Note: the PDK is modified. The flow below ran on IHP SG13G2 with a modified .lib file, in which the cells' delays, pin capacitances and power were randomly rescaled. The results are therefore not those of the original IHP SG13G2. The other PDK files (.lef, .gds, wire RC) are unchanged.

## src/rtl/locked_rr_arbiter_pkg.sv

```systemverilog
// Shared types, defaults and helpers for the locked round-robin arbiter.
package locked_rr_arbiter_pkg;

    // Arbiter FSM state, exported so debug/trace logic can decode it.
    typedef enum logic {
        IDLE = 1'b0,
        BUSY = 1'b1
    } arb_state_e;

    // Default hold limit: 0 means a grant is held until done, never timed out.
    localparam int unsigned DEFAULT_HOLD_LIMIT = 0;

    // Widest supported client vector and the matching index width.
    localparam int unsigned MAX_REQUESTERS = 32;
    localparam int unsigned MAX_INDEX_W    = 5;

    // Hold counter width: ceil(log2(limit+1)), never narrower than one bit.
    function automatic int hold_cnt_width(input int unsigned limit);
        int w;
        w = $clog2(limit + 1);
        return (w < 1) ? 1 : w;
    endfunction

    // One-hot to binary index converter; an all-zero vector maps to index 0.
    function automatic logic [MAX_INDEX_W-1:0] onehot_to_idx(
        input logic [MAX_REQUESTERS-1:0] oh
    );
        logic [MAX_INDEX_W-1:0] idx;
        idx = '0;
        for (int i = 0; i < MAX_REQUESTERS; i++) begin
            if (oh[i]) begin
                idx = idx | MAX_INDEX_W'(i);
            end
        end
        return idx;
    endfunction

endpackage

```

## src/rtl/locked_rr_arbiter_rr_priority_select.sv

```systemverilog
// Combinational round-robin pick: first set request at or above ptr,
// wrapping to the lowest set request when nothing sits at or above ptr.
module rr_priority_select
    import locked_rr_arbiter_pkg::*;
#(
    parameter int unsigned NUM_REQUESTERS = 4,
    parameter int unsigned INDEX_WIDTH    = $clog2(NUM_REQUESTERS)
) (
    input  logic [NUM_REQUESTERS-1:0] request,
    input  logic [INDEX_WIDTH-1:0]    ptr,
    output logic [NUM_REQUESTERS-1:0] winner_oh,
    output logic [INDEX_WIDTH-1:0]    winner_idx
);

    localparam logic [NUM_REQUESTERS-1:0] ONE = NUM_REQUESTERS'(1);

    logic [NUM_REQUESTERS-1:0] mask;
    logic [NUM_REQUESTERS-1:0] masked;
    logic [MAX_REQUESTERS-1:0] oh_wide;
    logic [MAX_INDEX_W-1:0]    idx_wide;

    // Mask off requests below ptr, isolate the lowest survivor, else fall back to the raw vector.
    always_comb begin
        // NOTE: every variable gets a default at the top of the block so no path leaves it unassigned and infers a latch.
        mask       = '0;
        masked     = '0;
        winner_oh  = '0;
        oh_wide    = '0;
        idx_wide   = '0;
        winner_idx = '0;

        for (int i = 0; i < NUM_REQUESTERS; i++) begin
            mask[i] = (i >= int'(ptr));
        end
        masked = request & mask;

        // x & -x keeps only the lowest set bit.
        if (|masked) begin
            winner_oh = masked & (~masked + ONE);
        end else begin
            winner_oh = request & (~request + ONE);
        end

        oh_wide[NUM_REQUESTERS-1:0] = winner_oh;
        idx_wide                    = onehot_to_idx(oh_wide);
        winner_idx                  = idx_wide[INDEX_WIDTH-1:0];
    end

endmodule

```

## src/rtl/locked_rr_arbiter.sv

```systemverilog
// Round-robin arbiter for one multi-cycle resource. The registered grant
// stays locked to its owner until done, or until the optional hold limit
// forces it off with a one-cycle timeout pulse.
module locked_rr_arbiter
    import locked_rr_arbiter_pkg::*;
#(
    parameter int unsigned NUM_REQUESTERS = 4,
    parameter int unsigned INDEX_WIDTH    = $clog2(NUM_REQUESTERS),
    parameter int unsigned HOLD_LIMIT     = DEFAULT_HOLD_LIMIT
) (
    input  logic                      clk,
    input  logic                      reset,
    input  logic [NUM_REQUESTERS-1:0] request,
    input  logic                      done,
    output logic                      grant_valid,
    output logic [NUM_REQUESTERS-1:0] grant_oh,
    output logic [INDEX_WIDTH-1:0]    grant_idx,
    output logic                      timeout
);

    localparam int HCW = hold_cnt_width(HOLD_LIMIT);
    // Counter value on the last cycle a grant may be held.
    localparam logic [HCW-1:0] HOLD_LAST =
        (HOLD_LIMIT == 0) ? '0 : HCW'(HOLD_LIMIT - 1);
    localparam logic [INDEX_WIDTH-1:0] LAST_IDX = INDEX_WIDTH'(NUM_REQUESTERS - 1);

    arb_state_e                state_q, state_d;
    logic [INDEX_WIDTH-1:0]    ptr_q, ptr_d;
    logic [HCW-1:0]            hold_cnt_q, hold_cnt_d;
    logic                      grant_valid_q, grant_valid_d;
    logic [NUM_REQUESTERS-1:0] grant_oh_q, grant_oh_d;
    logic [INDEX_WIDTH-1:0]    grant_idx_q, grant_idx_d;
    logic                      timeout_q, timeout_d;

    logic [NUM_REQUESTERS-1:0] winner_oh;
    logic [INDEX_WIDTH-1:0]    winner_idx;
    logic                      any_request;
    logic                      limit_hit;

    rr_priority_select #(
        .NUM_REQUESTERS (NUM_REQUESTERS),
        .INDEX_WIDTH    (INDEX_WIDTH)
    ) u_select (
        .request    (request),
        .ptr        (ptr_q),
        .winner_oh  (winner_oh),
        .winner_idx (winner_idx)
    );

    assign any_request = |request;
    // done has priority over the limit, so the limit only matters without done.
    assign limit_hit   = (HOLD_LIMIT != 0) && (hold_cnt_q == HOLD_LAST);

    // State and datapath registers with synchronous reset.
    always_ff @(posedge clk) begin
        // NOTE: sequential state uses non-blocking assignments so every flop samples pre-edge values.
        if (reset) begin
            state_q       <= IDLE;
            ptr_q         <= '0;
            hold_cnt_q    <= '0;
            grant_valid_q <= 1'b0;
            grant_oh_q    <= '0;
            grant_idx_q   <= '0;
            timeout_q     <= 1'b0;
        end else begin
            state_q       <= state_d;
            ptr_q         <= ptr_d;
            hold_cnt_q    <= hold_cnt_d;
            grant_valid_q <= grant_valid_d;
            grant_oh_q    <= grant_oh_d;
            grant_idx_q   <= grant_idx_d;
            timeout_q     <= timeout_d;
        end
    end

    // Next state: IDLE grants on any request, BUSY releases on done or the hold limit.
    always_comb begin
        state_d = state_q;
        unique case (state_q)
            IDLE: if (any_request) state_d = BUSY;
            BUSY: if (done || limit_hit) state_d = IDLE;
            default: state_d = IDLE;
        endcase
    end

    // Next values of the registered outputs, ptr and hold counter.
    always_comb begin
        ptr_d         = ptr_q;
        hold_cnt_d    = hold_cnt_q;
        grant_valid_d = grant_valid_q;
        grant_oh_d    = grant_oh_q;
        grant_idx_d   = grant_idx_q;
        timeout_d     = 1'b0;

        unique case (state_q)
            IDLE: begin
                hold_cnt_d = '0;
                if (any_request) begin
                    grant_valid_d = 1'b1;
                    grant_oh_d    = winner_oh;
                    grant_idx_d   = winner_idx;
                    ptr_d         = (winner_idx == LAST_IDX) ? '0
                                                             : winner_idx + INDEX_WIDTH'(1);
                end else begin
                    grant_valid_d = 1'b0;
                    grant_oh_d    = '0;
                    grant_idx_d   = '0;
                end
            end
            BUSY: begin
                if (done || limit_hit) begin
                    grant_valid_d = 1'b0;
                    grant_oh_d    = '0;
                    grant_idx_d   = '0;
                    hold_cnt_d    = '0;
                    timeout_d     = !done;
                end else if (hold_cnt_q != '1) begin
                    hold_cnt_d = hold_cnt_q + HCW'(1);
                end
            end
            default: begin
                grant_valid_d = 1'b0;
                grant_oh_d    = '0;
                grant_idx_d   = '0;
                hold_cnt_d    = '0;
            end
        endcase
    end

    assign grant_valid = grant_valid_q;
    assign grant_oh    = grant_oh_q;
    assign grant_idx   = grant_idx_q;
    assign timeout     = timeout_q;

endmodule
```

## config.mk

```make
export PLATFORM = ihp-sg13g2
export DESIGN_NAME = locked_rr_arbiter
export DESIGN_NICKNAME = d
export VERILOG_FILES = /design/src/rtl/locked_rr_arbiter_pkg.sv /design/src/rtl/locked_rr_arbiter_rr_priority_select.sv /design/src/rtl/locked_rr_arbiter.sv
export SDC_FILE = /design/constraint.sdc
export NUM_CORES = 1
export LEC_CHECK = 0
export BUFFER_PORTS_ARGS = -buffer_cell sg13g2_buf_2
export CORE_AREA = 17 17 80 83
export CTS_BUF_LIST = sg13g2_buf_8
export DETAILED_ROUTE_END_ITERATION = 6
export DIE_AREA = 0 0 97 100
export LIB_FILES = /design/modified/sg13g2_stdcell_typ_1p20V_25C.lib
export PLACE_DENSITY = 0.49
export SLEW_MARGIN = 0
export SYNTH_ARGS = -nofsm -noshare
export SYNTH_HDL_FRONTEND = slang
export SYNTH_SLANG_ARGS = --single-unit
```

## constraint.sdc

```tcl
create_clock -name clk -period 0.8 [get_ports clk]
set_input_delay 0.16 -clock clk [delete_from_list [all_inputs] [get_ports clk]]
set_output_delay 0.16 -clock clk [all_outputs]
set_load 0.01 [all_outputs]
```

## ihp-sg13g2_excerpts/config.mk

```make
# Some lines of ihp-sg13g2/config.mk
# The design's config.mk overrides what is set with ?=.
export DONT_USE_CELLS += \
sg13g2_lgcp_1 \
sg13g2_sighold \
sg13g2_slgcp_1 \
sg13g2_dfrbp_2
export MIN_ROUTING_LAYER    ?= Metal2
export MAX_ROUTING_LAYER    ?= Metal5
```

## ihp-sg13g2_excerpts/tech.lef

```lef
# Some lines of ihp-sg13g2/lef/sg13g2_tech.lef
LAYER Metal2
  TYPE ROUTING ;
  DIRECTION VERTICAL ;
  PITCH 0.48 ;
  WIDTH 0.20 ;
END Metal2
LAYER Metal3
  TYPE ROUTING ;
  DIRECTION HORIZONTAL ;
  PITCH 0.42 ;
  WIDTH 0.20 ;
END Metal3
LAYER Metal4
  TYPE ROUTING ;
  DIRECTION VERTICAL ;
  PITCH 0.48 ;
  WIDTH 0.20 ;
END Metal4
LAYER Metal5
  TYPE ROUTING ;
  DIRECTION HORIZONTAL ;
  PITCH 0.42 ;
  WIDTH 0.20 ;
END Metal5
# Some lines of ihp-sg13g2/lef/sg13g2_stdcell.lef
SITE CoreSite
  CLASS CORE ;
  SIZE 0.48 BY 3.78 ;
END CoreSite
```

## ihp-sg13g2_excerpts/setRC.tcl

```tcl
# Some lines of ihp-sg13g2/setRC.tcl
# kohm/um and pF/um, for estimates until the routed wires are extracted.
set_layer_rc -layer Metal2 -resistance 2.53519E-03 -capacitance 1.69121E-04
set_layer_rc -layer Metal3 -resistance 1.54329E-03 -capacitance 1.82832E-04
set_layer_rc -layer Metal4 -resistance 6.31424E-04 -capacitance 1.66454E-04
set_layer_rc -layer Metal5 -resistance 6.84051E-04 -capacitance 8.57431E-05
set_wire_rc -signal -resistance 2.07259E-03 -capacitance 1.73072E-04
set_wire_rc -clock -resistance 2.48603E-03 -capacitance 1.44812E-04
```

## ihp-sg13g2_excerpts/modified/cells.lib

```liberty
/* modified .lib: these are not the original PDK's values */
/* An excerpt, not the whole library; the values are the modified ones that the flow read. Cells:
   for some kinds of gate, the type with the most instances after synthesis (run 1). Some cells of
   the worst setup path after layout (run 1) are included. Delay tables are given for some arcs of
   that path, cut to the rows and columns near its slews and loads. Further tables are examples,
   with their first few index points only. Everything else is left out. */
/* /design/modified/sg13g2_stdcell_typ_1p20V_25C.lib (modified) */
library (sg13g2_stdcell_typ_1p20V_25C) {
  delay_model : table_lookup;
  capacitive_load_unit (1,pf);
  leakage_power_unit : "1pW";
  time_unit : "1ns";
  voltage_unit : "1V";
  input_threshold_pct_fall : 50;
  input_threshold_pct_rise : 50;
  nom_voltage : 1.2;
  output_threshold_pct_fall : 50;
  output_threshold_pct_rise : 50;
  slew_lower_threshold_pct_fall : 20;
  slew_lower_threshold_pct_rise : 20;
  slew_upper_threshold_pct_fall : 80;
  slew_upper_threshold_pct_rise : 80;
  power_lut_template (POWER_7x7ds1) {
    variable_1 : input_transition_time;
    variable_2 : total_output_net_capacitance;
  }
  lu_table_template (TIMING_DELAY_7x7ds1) {
    variable_1 : input_net_transition;
    variable_2 : total_output_net_capacitance;
  }
  power_lut_template (passive_POWER_7x1ds1) {
    variable_1 : input_transition_time;
  }
  cell (sg13g2_a21oi_1) {
    area : 9.072;
    cell_leakage_power : 199.19;
    pin (Y) {
      direction : "output";
      function : "!((A1*A2)+B1)";
      timing () {
        related_pin : "A1";
        timing_sense : negative_unate;
        timing_type : combinational;
        cell_rise (TIMING_DELAY_7x7ds1) {
          index_1 ("0.0186, 0.0966, 0.174");
          index_2 ("0.001, 0.0234");
          values ( \
            "0.0314298, 0.119731", \
            "0.048674, 0.141479", \
            "0.0581135, 0.159763" \
          );
        }
      }
      internal_power () {
        related_pin : "B1";
        rise_power (POWER_7x7ds1) {
          index_1 ("0.0186, 0.0966");
          index_2 ("0.001, 0.0234");
          values ( \
            "0.00167563, 0.00200996", \
            "0.00163122, 0.00182401" \
          );
        }
      }
    }
    pin (A1) {
      direction : "input";
      capacitance : 0.00313448;
    }
    pin (A2) {
      direction : "input";
      capacitance : 0.00317147;
    }
    pin (B1) {
      direction : "input";
      capacitance : 0.00299342;
    }
  }
  cell (sg13g2_and2_1) {
    area : 9.072;
    cell_leakage_power : 141.738;
    pin (X) {
      direction : "output";
      function : "(A*B)";
      timing () {
        related_pin : "A";
        timing_sense : positive_unate;
        timing_type : combinational;
        cell_fall (TIMING_DELAY_7x7ds1) {
          index_1 ("0.0966, 0.174");
          index_2 ("0.001, 0.0234");
          values ( \
            "0.0755475, 0.123689", \
            "0.0931165, 0.142604" \
          );
        }
      }
      timing () {
        related_pin : "B";
        timing_sense : positive_unate;
        timing_type : combinational;
        cell_fall (TIMING_DELAY_7x7ds1) {
          index_1 ("0.0186, 0.0966, 0.174");
          index_2 ("0.001, 0.0234");
          values ( \
            "0.0516136, 0.0990906", \
            "0.0817874, 0.130214", \
            "0.101524, 0.151083" \
          );
        }
      }
    }
    pin (A) {
      direction : "input";
      capacitance : 0.00226288;
    }
    pin (B) {
      direction : "input";
      capacitance : 0.00225715;
    }
  }
  cell (sg13g2_buf_1) {
    area : 7.2576;
    cell_leakage_power : 131.277;
    pin (X) {
      direction : "output";
      function : "A";
      timing () {
        related_pin : "A";
        timing_sense : positive_unate;
        timing_type : combinational;
        cell_fall (TIMING_DELAY_7x7ds1) {
          index_1 ("0.0186, 0.0966, 0.174");
          index_2 ("0.001, 0.0234, 0.039, 0.0648");
          values ( \
            "0.0437396, 0.0895495, 0.118502, 0.166139", \
            "0.0709495, 0.117973, 0.146981, 0.194656", \
            "0.0874994, 0.135675, 0.164773, 0.212575" \
          );
        }
      }
    }
    pin (A) {
      direction : "input";
      capacitance : 0.00244446;
    }
  }
  cell (sg13g2_buf_2) {
    area : 9.072;
    pin (X) {
      direction : "output";
      function : "A";
      timing () {
        related_pin : "A";
        timing_sense : positive_unate;
        timing_type : combinational;
        cell_fall (TIMING_DELAY_7x7ds1) {
          index_1 ("0.0186, 0.0966");
          index_2 ("0.001, 0.0468");
          values ( \
            "0.0506696, 0.101731", \
            "0.0807828, 0.132924" \
          );
        }
      }
    }
    pin (A) {
      direction : "input";
      capacitance : 0.0028288;
    }
  }
  cell (sg13g2_dfrbpq_1) {
    area : 48.9888;
    cell_leakage_power : 541.147;
    pin (Q) {
      direction : "output";
      function : "IQ";
      timing () {
        related_pin : "CLK";
        timing_sense : non_unate;
        timing_type : rising_edge;
        cell_rise (TIMING_DELAY_7x7ds1) {
          index_1 ("0.0186, 0.0966");
          index_2 ("0.001, 0.0234");
          values ( \
            "0.129739, 0.183891", \
            "0.160923, 0.215553" \
          );
        }
      }
    }
    pin (CLK) {
      direction : "input";
      capacitance : 0.00218805;
      internal_power () {
        rise_power (passive_POWER_7x1ds1) {
          index_1 ("0.0186, 0.0966, 0.174");
          values ( \
            "0.00994212, 0.00959445, 0.00961821" \
          );
        }
      }
    }
    pin (D) {
      direction : "input";
      capacitance : 0.0011215;
    }
    pin (RESET_B) {
      direction : "input";
      capacitance : 0.00401846;
    }
    ff (IQ,IQN) {
      clear : "RESET_B'";
      clocked_on : "CLK";
      next_state : "D";
    }
  }
  cell (sg13g2_inv_1) {
    area : 5.4432;
    cell_leakage_power : 67.4134;
    pin (Y) {
      direction : "output";
      function : "!(A)";
      timing () {
        related_pin : "A";
        timing_sense : negative_unate;
        timing_type : combinational;
        cell_rise (TIMING_DELAY_7x7ds1) {
          index_1 ("0.0186, 0.0966");
          index_2 ("0.001, 0.0234, 0.039");
          values ( \
            "0.01748, 0.0721624, 0.108916", \
            "0.0338584, 0.108272, 0.146491" \
          );
        }
      }
    }
    pin (A) {
      direction : "input";
      capacitance : 0.00344094;
    }
  }
  cell (sg13g2_nand2_1) {
    area : 7.2576;
    cell_leakage_power : 103.994;
    pin (Y) {
      direction : "output";
      function : "!(A*B)";
    }
    pin (A) {
      direction : "input";
      capacitance : 0.00314566;
    }
    pin (B) {
      direction : "input";
      capacitance : 0.00324615;
    }
  }
  cell (sg13g2_nand4_1) {
    area : 10.8864;
    pin (Y) {
      direction : "output";
      function : "!(A*B*C*D)";
      timing () {
        related_pin : "D";
        timing_sense : negative_unate;
        timing_type : combinational;
        cell_fall (TIMING_DELAY_7x7ds1) {
          index_1 ("0.0186, 0.0966, 0.174");
          index_2 ("0.001, 0.0234, 0.039");
          values ( \
            "0.0605581, 0.19045, 0.27991", \
            "0.0794196, 0.211689, 0.301413", \
            "0.092345, 0.228808, 0.318925" \
          );
        }
      }
    }
    pin (A) {
      direction : "input";
      capacitance : 0.00312942;
    }
    pin (B) {
      direction : "input";
      capacitance : 0.00328127;
    }
    pin (C) {
      direction : "input";
      capacitance : 0.00330169;
    }
    pin (D) {
      direction : "input";
      capacitance : 0.00326928;
    }
  }
  cell (sg13g2_nor2b_1) {
    area : 9.072;
    cell_leakage_power : 174.546;
    pin (Y) {
      direction : "output";
      function : "!(A+!B_N)";
      timing () {
        related_pin : "A";
        timing_sense : negative_unate;
        timing_type : combinational;
        cell_rise (TIMING_DELAY_7x7ds1) {
          index_1 ("0.0186, 0.0966");
          index_2 ("0.001, 0.0234, 0.039");
          values ( \
            "0.0233125, 0.110938, 0.170449", \
            "0.0384477, 0.134218, 0.193804" \
          );
        }
      }
    }
    pin (A) {
      direction : "input";
      capacitance : 0.00283578;
    }
    pin (B_N) {
      direction : "input";
      capacitance : 0.00219795;
    }
  }
  cell (sg13g2_o21ai_1) {
    area : 9.072;
    cell_leakage_power : 224.153;
    pin (Y) {
      direction : "output";
      function : "!((A1+A2)*B1)";
      timing () {
        related_pin : "A1";
        timing_sense : negative_unate;
        timing_type : combinational;
        cell_rise (TIMING_DELAY_7x7ds1) {
          index_1 ("0.0186, 0.0966");
          index_2 ("0.001, 0.0234");
          values ( \
            "0.0715204, 0.239281", \
            "0.102023, 0.273954" \
          );
        }
      }
      internal_power () {
        related_pin : "B1";
        rise_power (POWER_7x7ds1) {
          index_1 ("0.0186, 0.0966, 0.174");
          index_2 ("0.001, 0.0234, 0.039");
          values ( \
            "0.00132913, 0.00173218, 0.0017262", \
            "0.00120876, 0.00154695, 0.00157753", \
            "0.00132513, 0.00143342, 0.00154043" \
          );
        }
      }
    }
    pin (A1) {
      direction : "input";
      capacitance : 0.00320297;
    }
    pin (A2) {
      direction : "input";
      capacitance : 0.00317357;
    }
    pin (B1) {
      direction : "input";
      capacitance : 0.00304915;
    }
  }
  cell (sg13g2_or2_1) {
    area : 9.072;
    cell_leakage_power : 219.449;
    pin (X) {
      direction : "output";
      function : "(A+B)";
      timing () {
        related_pin : "A";
        timing_sense : positive_unate;
        timing_type : combinational;
        cell_rise (TIMING_DELAY_7x7ds1) {
          index_1 ("0.0186, 0.0966");
          index_2 ("0.001, 0.0234, 0.039");
          values ( \
            "0.0529847, 0.115001, 0.155828", \
            "0.0879186, 0.150426, 0.191303" \
          );
        }
      }
    }
    pin (A) {
      direction : "input";
      capacitance : 0.00224656;
    }
    pin (B) {
      direction : "input";
      capacitance : 0.00209038;
    }
  }
  cell (sg13g2_tiehi) {
    area : 7.2576;
    cell_leakage_power : 74.9053;
    pin (L_HI) {
      direction : "output";
      function : "1";
    }
  }
}
```

The following results are with the modified .lib, not the original.
## Word level (Yosys, flattened, before mapping)

Cells that the tools add are included.

- Add/subtract/negate cells: 3
- Multiplexer cells: 16
- Equal/unequal tests: 2
- Reductions and logical operators: 5
- Order comparisons: 3
- Bitwise operators: 7

Operators by type and width:

| cell | number |
|---|---|
| 4-bit AND | 3 |
| 4-bit 2-to-1 mux | 3 |
| 2-bit 2-to-1 mux | 5 |
| 4-bit by 1-bit adder with 4-bit output (second input constant) | 2 |
| 4-bit inverter | 2 |
| 4-bit case mux with 2 select lines | 1 |
| 4-bit OR reduction | 2 |
| 1-bit by 2-bit >= comparator with 1-bit output (first input constant) | 2 |
| 1-bit 2-to-1 mux | 4 |
| 1-bit case mux with 2 select lines | 2 |
| 2-bit case mux with 2 select lines | 1 |
| 3-bit OR reduction | 1 |
| 2-bit by 1-bit adder with 2-bit output (second input constant) | 1 |
| 2-bit equality test (second input constant) | 1 |
| 2-bit >= comparator (first input constant) | 1 |
| 2-bit != test (second input constant) | 1 |
| 1-bit inverter | 2 |
| 2-bit AND reduction | 1 |
| 1-bit logical NOT | 1 |

- Word-level logic and storage cells: 42
- Flip-flop bits (word level): 11
- Bits of input ports: 7

## Depth between registers and ports, before layout

Gate-level depths: netlist (run 1).

- Depth in word-level cells: 11
- Gate-level depth with buffers: 5
- Gate-level depth less buffers: 4

## Cells and area by module

From an unflattened synthesis (run 1), not the netlist that was laid out.

- Cell total of the unflattened synthesis: 80
- Area total of the unflattened synthesis: 1193.9 um^2

By module, submodules not included:

| module | times used | seq. area each (um^2) | area each (um^2) | cells each |
|---|---|---|---|---|
| locked_rr_arbiter | 1 | 538.9 | 887.2 | 46 |
| rr_priority_select | 1 | 0.0 | 306.6 | 34 |

## Worst setup path after synthesis (run 1)

OpenSTA, ideal clock, no wires.

- Kind: input to register
- Start point: in request[0]
- End point: reg ptr_q[1]
- Setup slack: 102 ps
- Arrival time: 591 ps
- Buffers on the path: 0
- Stages: 4
- Required time: 694 ps
- Cells stage by stage: or2_2 o21ai_1 nor2_1 a221oi_1

- Cells in the longest elaborated chain, start to end: 10
- Elaborated cells between the ends (all ways): 17
- Classes of those cells: add/sub (3); eq/ne (1); mux (5); bitwise (5); reduce/logical (3)

Ends and longest elaborated chain:

| element | RTL line | RTL |
|---|---|---|
| from (decl) | locked_rr_arbiter.sv:13 | `input logic [NUM_REQUESTERS-1:0] request,` |
| 4-bit AND | locked_rr_arbiter_rr_priority_select.sv:35 | `masked = request & mask;` |
| 4-bit inverter | locked_rr_arbiter_rr_priority_select.sv:39 | `winner_oh = masked & (~masked + ONE);` |
| 4-bit by 1-bit adder with 4-bit output | locked_rr_arbiter_rr_priority_select.sv:39 |  |
| 4-bit AND | locked_rr_arbiter_rr_priority_select.sv:39 |  |
| 4-bit 2-to-1 mux | locked_rr_arbiter_rr_priority_select.sv:38 | `if (\|masked) begin` |
| 1-bit 2-to-1 mux | locked_rr_arbiter_pkg.sv:31 | `if (oh[i]) begin` |
| 2-bit 2-to-1 mux (2 in a row) | locked_rr_arbiter_pkg.sv:31 |  |
| 2-bit by 1-bit adder with 2-bit output or 2-bit equality test (tied branches) | locked_rr_arbiter.sv:103, locked_rr_arbiter.sv:102 |  |
| 2-bit 2-to-1 mux | locked_rr_arbiter.sv:102 | `ptr_d = (winner_idx == LAST_IDX) ? '0` |
| to (signal assigned) | locked_rr_arbiter.sv:67 | `ptr_q <= ptr_d;` |
| to (decl) | locked_rr_arbiter.sv:28 | `logic [INDEX_WIDTH-1:0] ptr_q, ptr_d;` |

Several ways; a longest one is shown, not always the timed one.
A chain may end at the register's enable or synchronous reset.

## Worst setup path in the final report (run 1)

- Start point: in request[2]
- End point: reg ptr_q[0]

- Cells in the longest elaborated chain, start to end: 9
- Elaborated cells between the ends (all ways): 17
- Classes of those cells: add/sub (3); eq/ne (1); mux (5); bitwise (5); reduce/logical (3)

Ends and longest elaborated chain:

| element | RTL line |
|---|---|
| 4-bit AND | locked_rr_arbiter_rr_priority_select.sv:35 |
| 4-bit inverter | locked_rr_arbiter_rr_priority_select.sv:39 |
| 4-bit by 1-bit adder with 4-bit output | locked_rr_arbiter_rr_priority_select.sv:39 |
| 4-bit AND | locked_rr_arbiter_rr_priority_select.sv:39 |
| 4-bit 2-to-1 mux | locked_rr_arbiter_rr_priority_select.sv:38 |
| 2-bit 2-to-1 mux (2 in a row) | locked_rr_arbiter_pkg.sv:31 |
| 2-bit equality test | locked_rr_arbiter.sv:102 |
| 2-bit 2-to-1 mux | locked_rr_arbiter.sv:102 |

Several ways; a longest one is shown, not always the timed one.

## Cells and area after synthesis (run 1), for the excerpt's cell types

Cells by type:

| library cell | number | area (um^2) |
|---|---|---|
| a21oi_1 | 13 | 117.9 |
| dfrbpq_1 | 11 | 538.9 |
| o21ai_1 | 7 | 63.5 |
| nand2_1 | 6 | 43.5 |
| inv_1 | 6 | 32.7 |
| and2_1 | 3 | 27.2 |
| nor2b_1 | 3 | 27.2 |
| or2_1 | 2 | 18.1 |
| buf_1 | 2 | 14.5 |
| nand4_1 | 1 | 10.9 |
| tiehi | 1 | 7.3 |
| other types (8) | 17 | 176.0 |
| total | 72 | 1077.8 |

## Worst setup path after layout (run 1), arc by arc

With extracted wires. A load is pins plus wire; the timer also models wire resistance, so a delay can differ from the table's value at that load.

- Kind: input to register
- Arrival at the input port: 0.1600 ns

Arc by arc:

| library cell | timing arc | edge in and out | wire delay to the input (ns) | input slew (ns) | fanout | output load (pF) | arc delay (ns) |
|---|---|---|---|---|---|---|---|
| buf_2 | A -> X | fall -> fall | 0.0000 | 0.0001 | 2 | 0.0060 | 0.0490 |
| buf_1 | A -> X | fall -> fall | 0.0000 | 0.0181 | 7 | 0.0270 | 0.0958 |
| and2_1 | B -> X | fall -> fall | 0.0003 | 0.0742 | 1 | 0.0036 | 0.0787 |
| o21ai_1 | A1 -> Y | fall -> rise | 0.0000 | 0.0201 | 1 | 0.0038 | 0.0934 |
| nand4_1 | D -> Y | rise -> fall | 0.0000 | 0.0817 | 2 | 0.0102 | 0.1300 |
| and2_1 | A -> X | fall -> fall | 0.0001 | 0.1074 | 1 | 0.0016 | 0.0794 |

- Arrival time: 0.6868 ns
- Required time: 0.8095 ns
- Setup slack: 0.1226 ns

The following results are with the modified .lib, not the original.
==> impl_metrics.py, run 1 <==
metrics = {
    "final_layout": {
        "layout.nets": 117,
        "fillerInstances": 255,
        "fin_util_pct": 37.6,
        "drive_above_1_share_pct": 17.4,
        "fin_area_um2": 1420,
        "layout_commonest_cell": "buf_2",
        "syn2layout_area_growth_pct": 31.8,
        "n_antenna_cell": 0,
        "most-common-layout-cells": "buf_2, a21oi_1, dfrbpq_1, tiehi, buf_1",
        "fin_cells": 109,
    },
    "clock_network": {
        "clockBufferDepth": 2,
        "cts_setup_buffers": 0,
        "cts_num_sinks": 11,
        "cts_max_level": 1,
        "postCtsHoldBufs": 0,
        "clkLatencyLatePin_ns": 0.10,
        "cts_tree": "done",
        "clk_pin_slew_ns": 0.02,
        "cts_buffers": 3,
        "cts.repair.resized": 0,
        "cts-root-buf": "buf_8",
    },
    "pwr": {
        "p_per_area_nw_per_um2": 912,
        "irDropWorstVdd_uv": 3120,
        "power.total_mw": 1.30,
        "p_leak_nw": 195,
    },
    "global_route": {
        "gr-total-overflow": 0,
        "grt_pass1_vias": 613,
        "grt_pass1_wl_um": 3510,
        "grt_max_degree": 9,
        "antenna_found_initial": 0,
        "grtUsageTotal_pct": 3.51,
    },
    "route": {
        "drt_iter0_markers": 48,
        "drt.antenna.violating_nets": 0,
        "vias": 569,
        "wl_per_cell_um": 18.8,
        "firstDrtPassIters": 4,
        "wl_um": 2050,
        "route.detailed.drc": 0,
        "via_per_inst": 5.22,
    },
    "placed_design": {
        "placed_area_um2": 1340,
        "place_congestion": 0.456,
        "pre_cts_ws_ns": 0.0218,
        "portBuffers": 14,
        "hpwl_um": 1670,
        "dp_cells": 105,
    },
    "timing": {
        "rsz0062_at_grt": "no",
        "drv_fanout": 0,
        "final_hold_viol_count": 0,
        "hold_slack_ns": 0.188,
        "fin_ws_ns": 0.123,
        "period_minus_slack_ns": 0.677,
        "finalSetupViolCount": 0,
        "tns_ns": 0,
        "fin_worst_skew_ns": 0.000304,
        "min_period_over_period_pct": 84.7,
        "report.final.slew_viol_count": 0,
        "max_freq_mhz": 1480,
        "worst_pin_slew_ns": 0.150,
        "slew_headroom_pct": 94.0,
    },
    "setup_path": {
        "worstPathMaxFanout": 7,
        "crit_path_end_kind": "flip-flop",
        "startpoint_type": "input pin",
        "required_ns": 0.81,
        "crit_type": "input pin to flip-flop",
        "reg2reg_depth": 4,
        "crit_arrival_ns": 0.69,
    },
    "floorplanning": {
        "die-area_um2": 9700,
        "std_cell_rows": 16,
        "io-pin-count": 15,
        "die_x_um": 97,
        "die_height_um": 100,
        "tapCellCount": 0,
        "core_um2": 3770,
        "start_util_pct": 28.6,
    },
    "yosys": {
        "yosys_most_used_dff": "dfrbpq_1",
        "synthCells": 72,
        "ys_seq_elements": 11,
        "synth_cell_types": 19,
        "synth-warning-count": 1,
        "yosysTopAreaCellShare_pct": 50.0,
        "synth.cell_area_um2": 1080,
        "syn_avg_cell_area_um2": 15.0,
        "synth_top_cells_by_area": "dfrbpq_1, a21oi_1, o21ai_1",
        "synth_area_leader_cell": "dfrbpq_1",
        "ys_seq_area_share_pct": 50.0,
    },
    "min_path": {
        "worstHoldPathCells": 2,
        "hp-class": "input pin to flip-flop",
    },
    "job": {
        "cap_violations": 0,
    },
    "run_status": {
        "status": "finished, final reports clean",
    },
}
## worst max-delay path, stage by stage
cell     delay, ns
buf_2         0.05
buf_1         0.10
and2_1        0.08
o21ai_1       0.09
nand4_1       0.13
and2_1        0.08
## synthesized netlist by cell type (2+ instances only)
library cell / n
a21oi_1: 13
a221oi_1: 3
and2_1: 3
buf_1: 2
dfrbpq_1: 11
inv_1: 6
nand2_1: 6
nand2b_1: 4
nand3_1: 2
nand3b_1: 2
nor2_1: 3
nor2b_1: 3
o21ai_1: 7
or2_1: 2
## flip-flops by register name (all words and copies together), names as in the netlist
name / count
ptr_q: 2
state_q: 1
grant_valid: 1
grant_idx: 2
grant_oh: 4
timeout: 1
## path summary, 6_finish.rpt
kind                from          end  slack [ns]
min                reset      state_q        0.19
max reg2reg     ptr_q[1]     ptr_q[0]        0.13
min reg2reg  grant_valid  grant_valid        0.22
max           request[2]     ptr_q[0]        0.12
## per-layer routing
layer   global-route usage, %  routed length (um)  vias up
Metal5                      0                   0        -
Metal4                      0                  65        0
Metal3                   5.58                 934       12
Metal2                   8.95                1050      237
Metal1                      -                   -      320
## final cells by class
type                       count  area (um2)  area share, %
sequential                    11         539           37.9
multi-input combinational     51         477           33.6
timing repair buffer          25         209           14.7
tie                           12        87.1           6.13
clock buffer                   3        70.8           4.98
inverter                       6        32.7           2.30
clock inverter                 1        5.44          0.383
## cells by family after synthesis
| group | after synthesis | synth area share [%] |
|---|---|---|
| AOI/OAI and AO/OA | 24 | 22.1 |
| buffers and inverters | 8 | 4.38 |
| DFF | 11 | 50.0 |
| other | 2 | 1.35 |
| and+or+nand+nor | 27 | 22.2 |
## where the power goes
group | internal, mW | switching [mW] | total, mW
registers | 0.718 | 0.0203 | 0.739
clock network | 0.262 | 0.127 | 0.389
logic | 0.0693 | 0.0986 | 0.168
total | 1.05 | 0.246 | 1.30
Note: power is estimated with default switching activity, not from simulation.
==> run 2: changes to the inputs <==
--- a/config.mk
+++ b/config.mk
@@ -11,7 +11,7 @@
 export DETAILED_ROUTE_END_ITERATION = 6
 export DIE_AREA = 0 0 97 100
 export LIB_FILES = /design/modified/sg13g2_stdcell_typ_1p20V_25C.lib
-export PLACE_DENSITY = 0.49
+export PLACE_DENSITY = 0.47
 export SLEW_MARGIN = 0
 export SYNTH_ARGS = -nofsm -noshare
 export SYNTH_HDL_FRONTEND = slang
The following results are with the modified .lib, not the original.
==> run 2 against run 1 <==
Net effect: die area stayed put; register-to-register slack about the same; combinational power is 3% higher; core utilization rose by 0.19 points; clock power is essentially flat; routed wire length rose by 4.2%.
==> impl_metrics.py, run 2 (synthesis gave the netlist of run 1 again) <==
metrics = {
    "floorplanning": {
        "die_x_um": 97,
        "die-area_um2": 9700,
        "die_height_um": 100,
        "io-pin-count": 15,
        "start_util_pct": 28.6,
        "core_um2": 3770,
        "tapCellCount": 0,
        "std_cell_rows": 16,
    },
    "timing": {
        "min_period_over_period_pct": 85.3,
        "tns_ns": 0,
        "fin_ws_ns": 0.117,
        "report.final.slew_viol_count": 0,
        "hold_slack_ns": 0.177,
        "finalSetupViolCount": 0,
        "period_minus_slack_ns": 0.683,
        "max_freq_mhz": 1460,
        "worst_pin_slew_ns": 0.154,
        "drv_fanout": 0,
        "rsz0062_at_grt": "no",
        "fin_worst_skew_ns": 0.000764,
        "final_hold_viol_count": 0,
        "slew_headroom_pct": 93.8,
    },
    "global_route": {
        "antenna_found_initial": 0,
        "grt_pass1_vias": 589,
        "grt_max_degree": 9,
        "grtUsageTotal_pct": 3.69,
        "gr-total-overflow": 0,
        "grt_pass1_wl_um": 3640,
    },
    "final_layout": {
        "drive_above_1_share_pct": 17.3,
        "n_antenna_cell": 0,
        "layout_commonest_cell": "buf_2",
        "largest_reg_flops": 4,
        "most-common-layout-cells": "buf_2, a21oi_1, dfrbpq_1, tiehi, buf_1",
        "register_area_um2": 539,
        "fin_area_um2": 1430,
        "layout.nets": 118,
        "multi_input_comb_area_um2": 477,
        "syn2layout_area_growth_pct": 32.5,
        "fillerInstances": 266,
    },
    "pwr": {
        "irDropWorstVdd_uv": 4710,
        "p_per_area_nw_per_um2": 911,
        "p_leak_nw": 190,
    },
    "route": {
        "firstDrtPassIters": 4,
        "drt.antenna.violating_nets": 0,
        "drt_iter0_markers": 34,
        "via_per_inst": 5.07,
        "wl_per_cell_um": 19.4,
        "route.detailed.drc": 0,
        "wl_um": 2140,
        "vias": 558,
    },
    "clock_network": {
        "postCtsHoldBufs": 0,
        "cts-root-buf": "buf_8",
        "cts_tree": "done",
        "clkLatencyLatePin_ns": 0.10,
        "cts_max_level": 1,
        "cts_setup_buffers": 0,
        "cts_buffers": 3,
        "cts.repair.resized": 0,
        "clk_pin_slew_ns": 0.02,
        "clockBufferDepth": 2,
        "cts_num_sinks": 11,
    },
    "setup_path": {
        "rr_endpoint": "grant_idx[1]",
        "r2r-start": "ptr_q[1]",
        "r2r_setup_slack_ns": 0.13,
        "crit_path_end_kind": "flip-flop",
        "crit_arrival_ns": 0.69,
        "required_ns": 0.81,
        "reg2reg_depth": 4,
        "startpoint_type": "input pin",
        "crit_type": "input pin to flip-flop",
        "worstPathMaxFanout": 7,
    },
    "min_path": {
        "hp-class": "input pin to flip-flop",
        "worstHoldPathCells": 2,
        "holdPathEnd": "state_q",
        "worstHoldStart": "reset",
    },
    "placed_design": {
        "pre_cts_ws_ns": 0.0179,
        "placed_area_um2": 1350,
        "place_congestion": 0.455,
        "hpwl_um": 1740,
        "portBuffers": 14,
    },
    "run_status": {
        "status": "finished, final reports clean",
    },
    "job": {
        "cap_violations": 0,
    },
}
run 2: critical path, cell delays in order:
cell and delay, ns:
buf_2 0.05, buf_1 0.10, and2_1 0.08, o21ai_1 0.10, nand4_1 0.12, and2_1 0.08
run 2: layout make-up:
cell class | instances | area share [%]
clock buffers | 3 | 4.96
clock inverters | 1 | 0.381
repair buffers | 26 | 15.1
inverters | 6 | 2.29
multi-input cells | 51 | 33.4
flip-flops and latches | 11 | 37.7
tie cells | 12 | 6.10
run 2: power by group:
part	internal, mW	switching, mW
Clock	0.262	0.127
Sequential	0.718	0.0190
Combinational	0.0709	0.102
run 2: stage by stage:
stage | instances | power [mW] | util, %
final | 110 | 1.30 | 37.8
after global routing | 110 | 1.38 | 37.8
after CTS | 110 | 1.31 | 37.8
after detailed placement | 106 | 0.914 | 35.8
after global placement | 106 | 0.914 | 35.8
after floorplan | 82 | 0.835 | -
run 2: worst max path at each step:
stage | from | to | depth (start not counted)
finish | request[2] | ptr_q[0] | 6
detailed placement | request[2] | ptr_q[0] | 6
CTS | ptr_q[1] | grant_oh[0] | 5
floorplan | request[0] | ptr_q[1] | 4
global route | ptr_q[1] | grant_oh[0] | 5
global placement | request[2] | ptr_q[0] | 6
run 2: routing by layer:
layer	share of wire [%]	vias to the layer above	wire length, um	global-route usage (%)
Metal1	-	317	-	-
Metal2	54	237	1160	9.54
Metal3	44	4	941	5.77
Metal4	1.6	0	34	0
Metal5	0	-	0	0
==> run 3: changes to the inputs <==
--- a/config.mk
+++ b/config.mk
@@ -5,13 +5,13 @@
 export SDC_FILE = /design/constraint.sdc
 export NUM_CORES = 1
 export LEC_CHECK = 0
-export BUFFER_PORTS_ARGS = -buffer_cell sg13g2_buf_2
 export CORE_AREA = 17 17 80 83
 export CTS_BUF_LIST = sg13g2_buf_8
 export DETAILED_ROUTE_END_ITERATION = 6
 export DIE_AREA = 0 0 97 100
+export DONT_BUFFER_PORTS = 1
 export LIB_FILES = /design/modified/sg13g2_stdcell_typ_1p20V_25C.lib
-export PLACE_DENSITY = 0.47
+export PLACE_DENSITY = 0.43
 export SLEW_MARGIN = 0
 export SYNTH_ARGS = -nofsm -noshare
 export SYNTH_HDL_FRONTEND = slang
The following results are with the modified .lib, not the original.
==> run 3 against run 2 <==
Net effect: total power shrank 3.8%; via count shrank 16%; global-route usage shrank 0.47 points; non-clock buffer count shrank 23; clock power is essentially flat; critical path type is now flip-flop to flip-flop; critical endpoint is now grant_oh[2]; largest cell class unchanged; highest routed layer is now Metal3.
==> impl_metrics.py, run 3 (synthesis gave the netlist of run 1 again) <==
metrics = {
    "run_status": {
        "status": "finished, final reports clean",
    },
    "timing": {
        "report.final.slew_viol_count": 0,
        "finalSetupViolCount": 0,
        "fin_ws_ns": 0.105,
        "final_hold_viol_count": 0,
        "tns_ns": 0,
        "hold_slack_ns": 0.0960,
        "max_freq_mhz": 1440,
        "fin_worst_skew_ns": 0.000190,
        "worst_pin_slew_ns": 0.148,
        "slew_headroom_pct": 94.1,
        "min_period_over_period_pct": 86.8,
        "period_minus_slack_ns": 0.695,
        "drv_fanout": 0,
        "rsz0062_at_grt": "no",
    },
    "clock_network": {
        "cts_max_level": 1,
        "cts_num_sinks": 11,
        "clockBufferDepth": 2,
        "postCtsHoldBufs": 0,
        "cts-root-buf": "buf_8",
        "cts_buffers": 3,
        "cts_tree": "done",
        "clkLatencyLatePin_ns": 0.10,
        "cts_setup_buffers": 0,
        "clk_pin_slew_ns": 0.02,
        "cts.repair.resized": 0,
    },
    "job": {
        "cap_violations": 0,
    },
    "floorplanning": {
        "die_height_um": 100,
        "core_um2": 3770,
        "die_x_um": 97,
        "tapCellCount": 0,
        "io-pin-count": 15,
        "start_util_pct": 28.6,
        "std_cell_rows": 16,
        "die-area_um2": 9700,
    },
    "final_layout": {
        "fin_cells": 87,
        "layout.nets": 95,
        "syn2layout_area_growth_pct": 14.5,
        "drive_above_1_share_pct": 4.60,
        "most-common-layout-cells": "a21oi_1, dfrbpq_1, tiehi",
        "layout_commonest_cell": "a21oi_1",
        "n_antenna_cell": 0,
        "largest_reg_flops": 4,
    },
    "placed_design": {
        "hpwl_um": 1570,
        "place_congestion": 0.454,
        "pre_cts_ws_ns": 0.0901,
        "dp_cells": 83,
        "portBuffers": 0,
    },
    "setup_path": {
        "required_ns": 0.81,
        "worstPathMaxFanout": 7,
        "crit_path_end_kind": "flip-flop",
        "crit_type": "flip-flop to flip-flop",
        "crit_arrival_ns": 0.70,
        "startpoint_type": "flip-flop",
    },
    "min_path": {
        "hp-class": "input pin to flip-flop",
    },
    "global_route": {
        "antenna_found_initial": 0,
        "grtUsageTotal_pct": 3.22,
        "grt_pass1_wl_um": 3100,
        "grt_pass1_vias": 474,
        "gr-total-overflow": 0,
        "grt_max_degree": 11,
    },
    "route": {
        "drt_iter0_markers": 27,
        "wl_um": 1970,
        "via_per_inst": 5.41,
        "route.detailed.drc": 0,
        "wl_per_cell_um": 22.6,
        "firstDrtPassIters": 4,
        "vias": 471,
        "drt.antenna.violating_nets": 0,
    },
    "pwr": {
        "swShare_pct": 18.1,
        "p_leak_nw": 207,
        "p_per_area_nw_per_um2": 1010,
        "switchingPower_uw": 227,
        "irDropWorstVdd_uv": 5030,
        "power_frac_comb_pct": 9.1,
        "p_clk_share_pct": 31.3,
        "seqPwrFrac_pct": 59.6,
        "p_int_mw": 1.02,
    },
}
-- run 3: final timing paths --
kind	start	to	slack, ns	cells past startpoint
max reg2reg	ptr_q[1]	grant_oh[2]	0.11	5
min	reset	grant_oh[2]	0.1	1
min reg2reg	grant_oh[2]	grant_oh[2]	0.24	2
max	ptr_q[1]	grant_oh[2]	0.11	5
-- run 3: final cells by class --
class	count	area [um2]
Clock buffer	3	70.8
Clock inverter	1	5.44
Fill cell	264	2540
Inverter	6	32.7
Multi-Input combinational cell	51	477
Sequential cell	11	539
Tie cell	12	87.1
Timing Repair Buffer	3	21.8
-- run 3: power by group through the flow --
stage	combinational (mW)	clock, mW	sequential (mW)
after detailed placement	0.113	0	0.752
after global placement	0.117	0	0.752
after CTS	0.115	0.408	0.748
final	0.114	0.391	0.746
after floorplan	0.0935	0	0.741
after global routing	0.133	0.435	0.751
-- run 3: layer usage --
metal	wire, um	track usage, %	vias up	share of wire, %
Metal1	-	-	273	-
Metal2	1120	8.36	198	57
Metal3	852	5.01	0	43
Metal4	0	0	0	0
Metal5	0	0	-	0
-- run 3: worst max-delay path, stage by stage, from the launching register on --
cell	delay, ns
dfrbpq_1	0.20
buf_1	0.11
nand2b_1	0.06
a21oi_1	0.05
o21ai_1	0.13
a21oi_1	0.05
-- run 3: per-stage QoR --
stage                     utilization, %  power (mW)  area, um2
after floorplan                        -       0.835       1150
after global placement              30.7       0.870       1160
after detailed placement            30.7       0.866       1160
after CTS                           32.7        1.27       1230
after global routing                32.7        1.32       1230
final                               32.7        1.25       1230
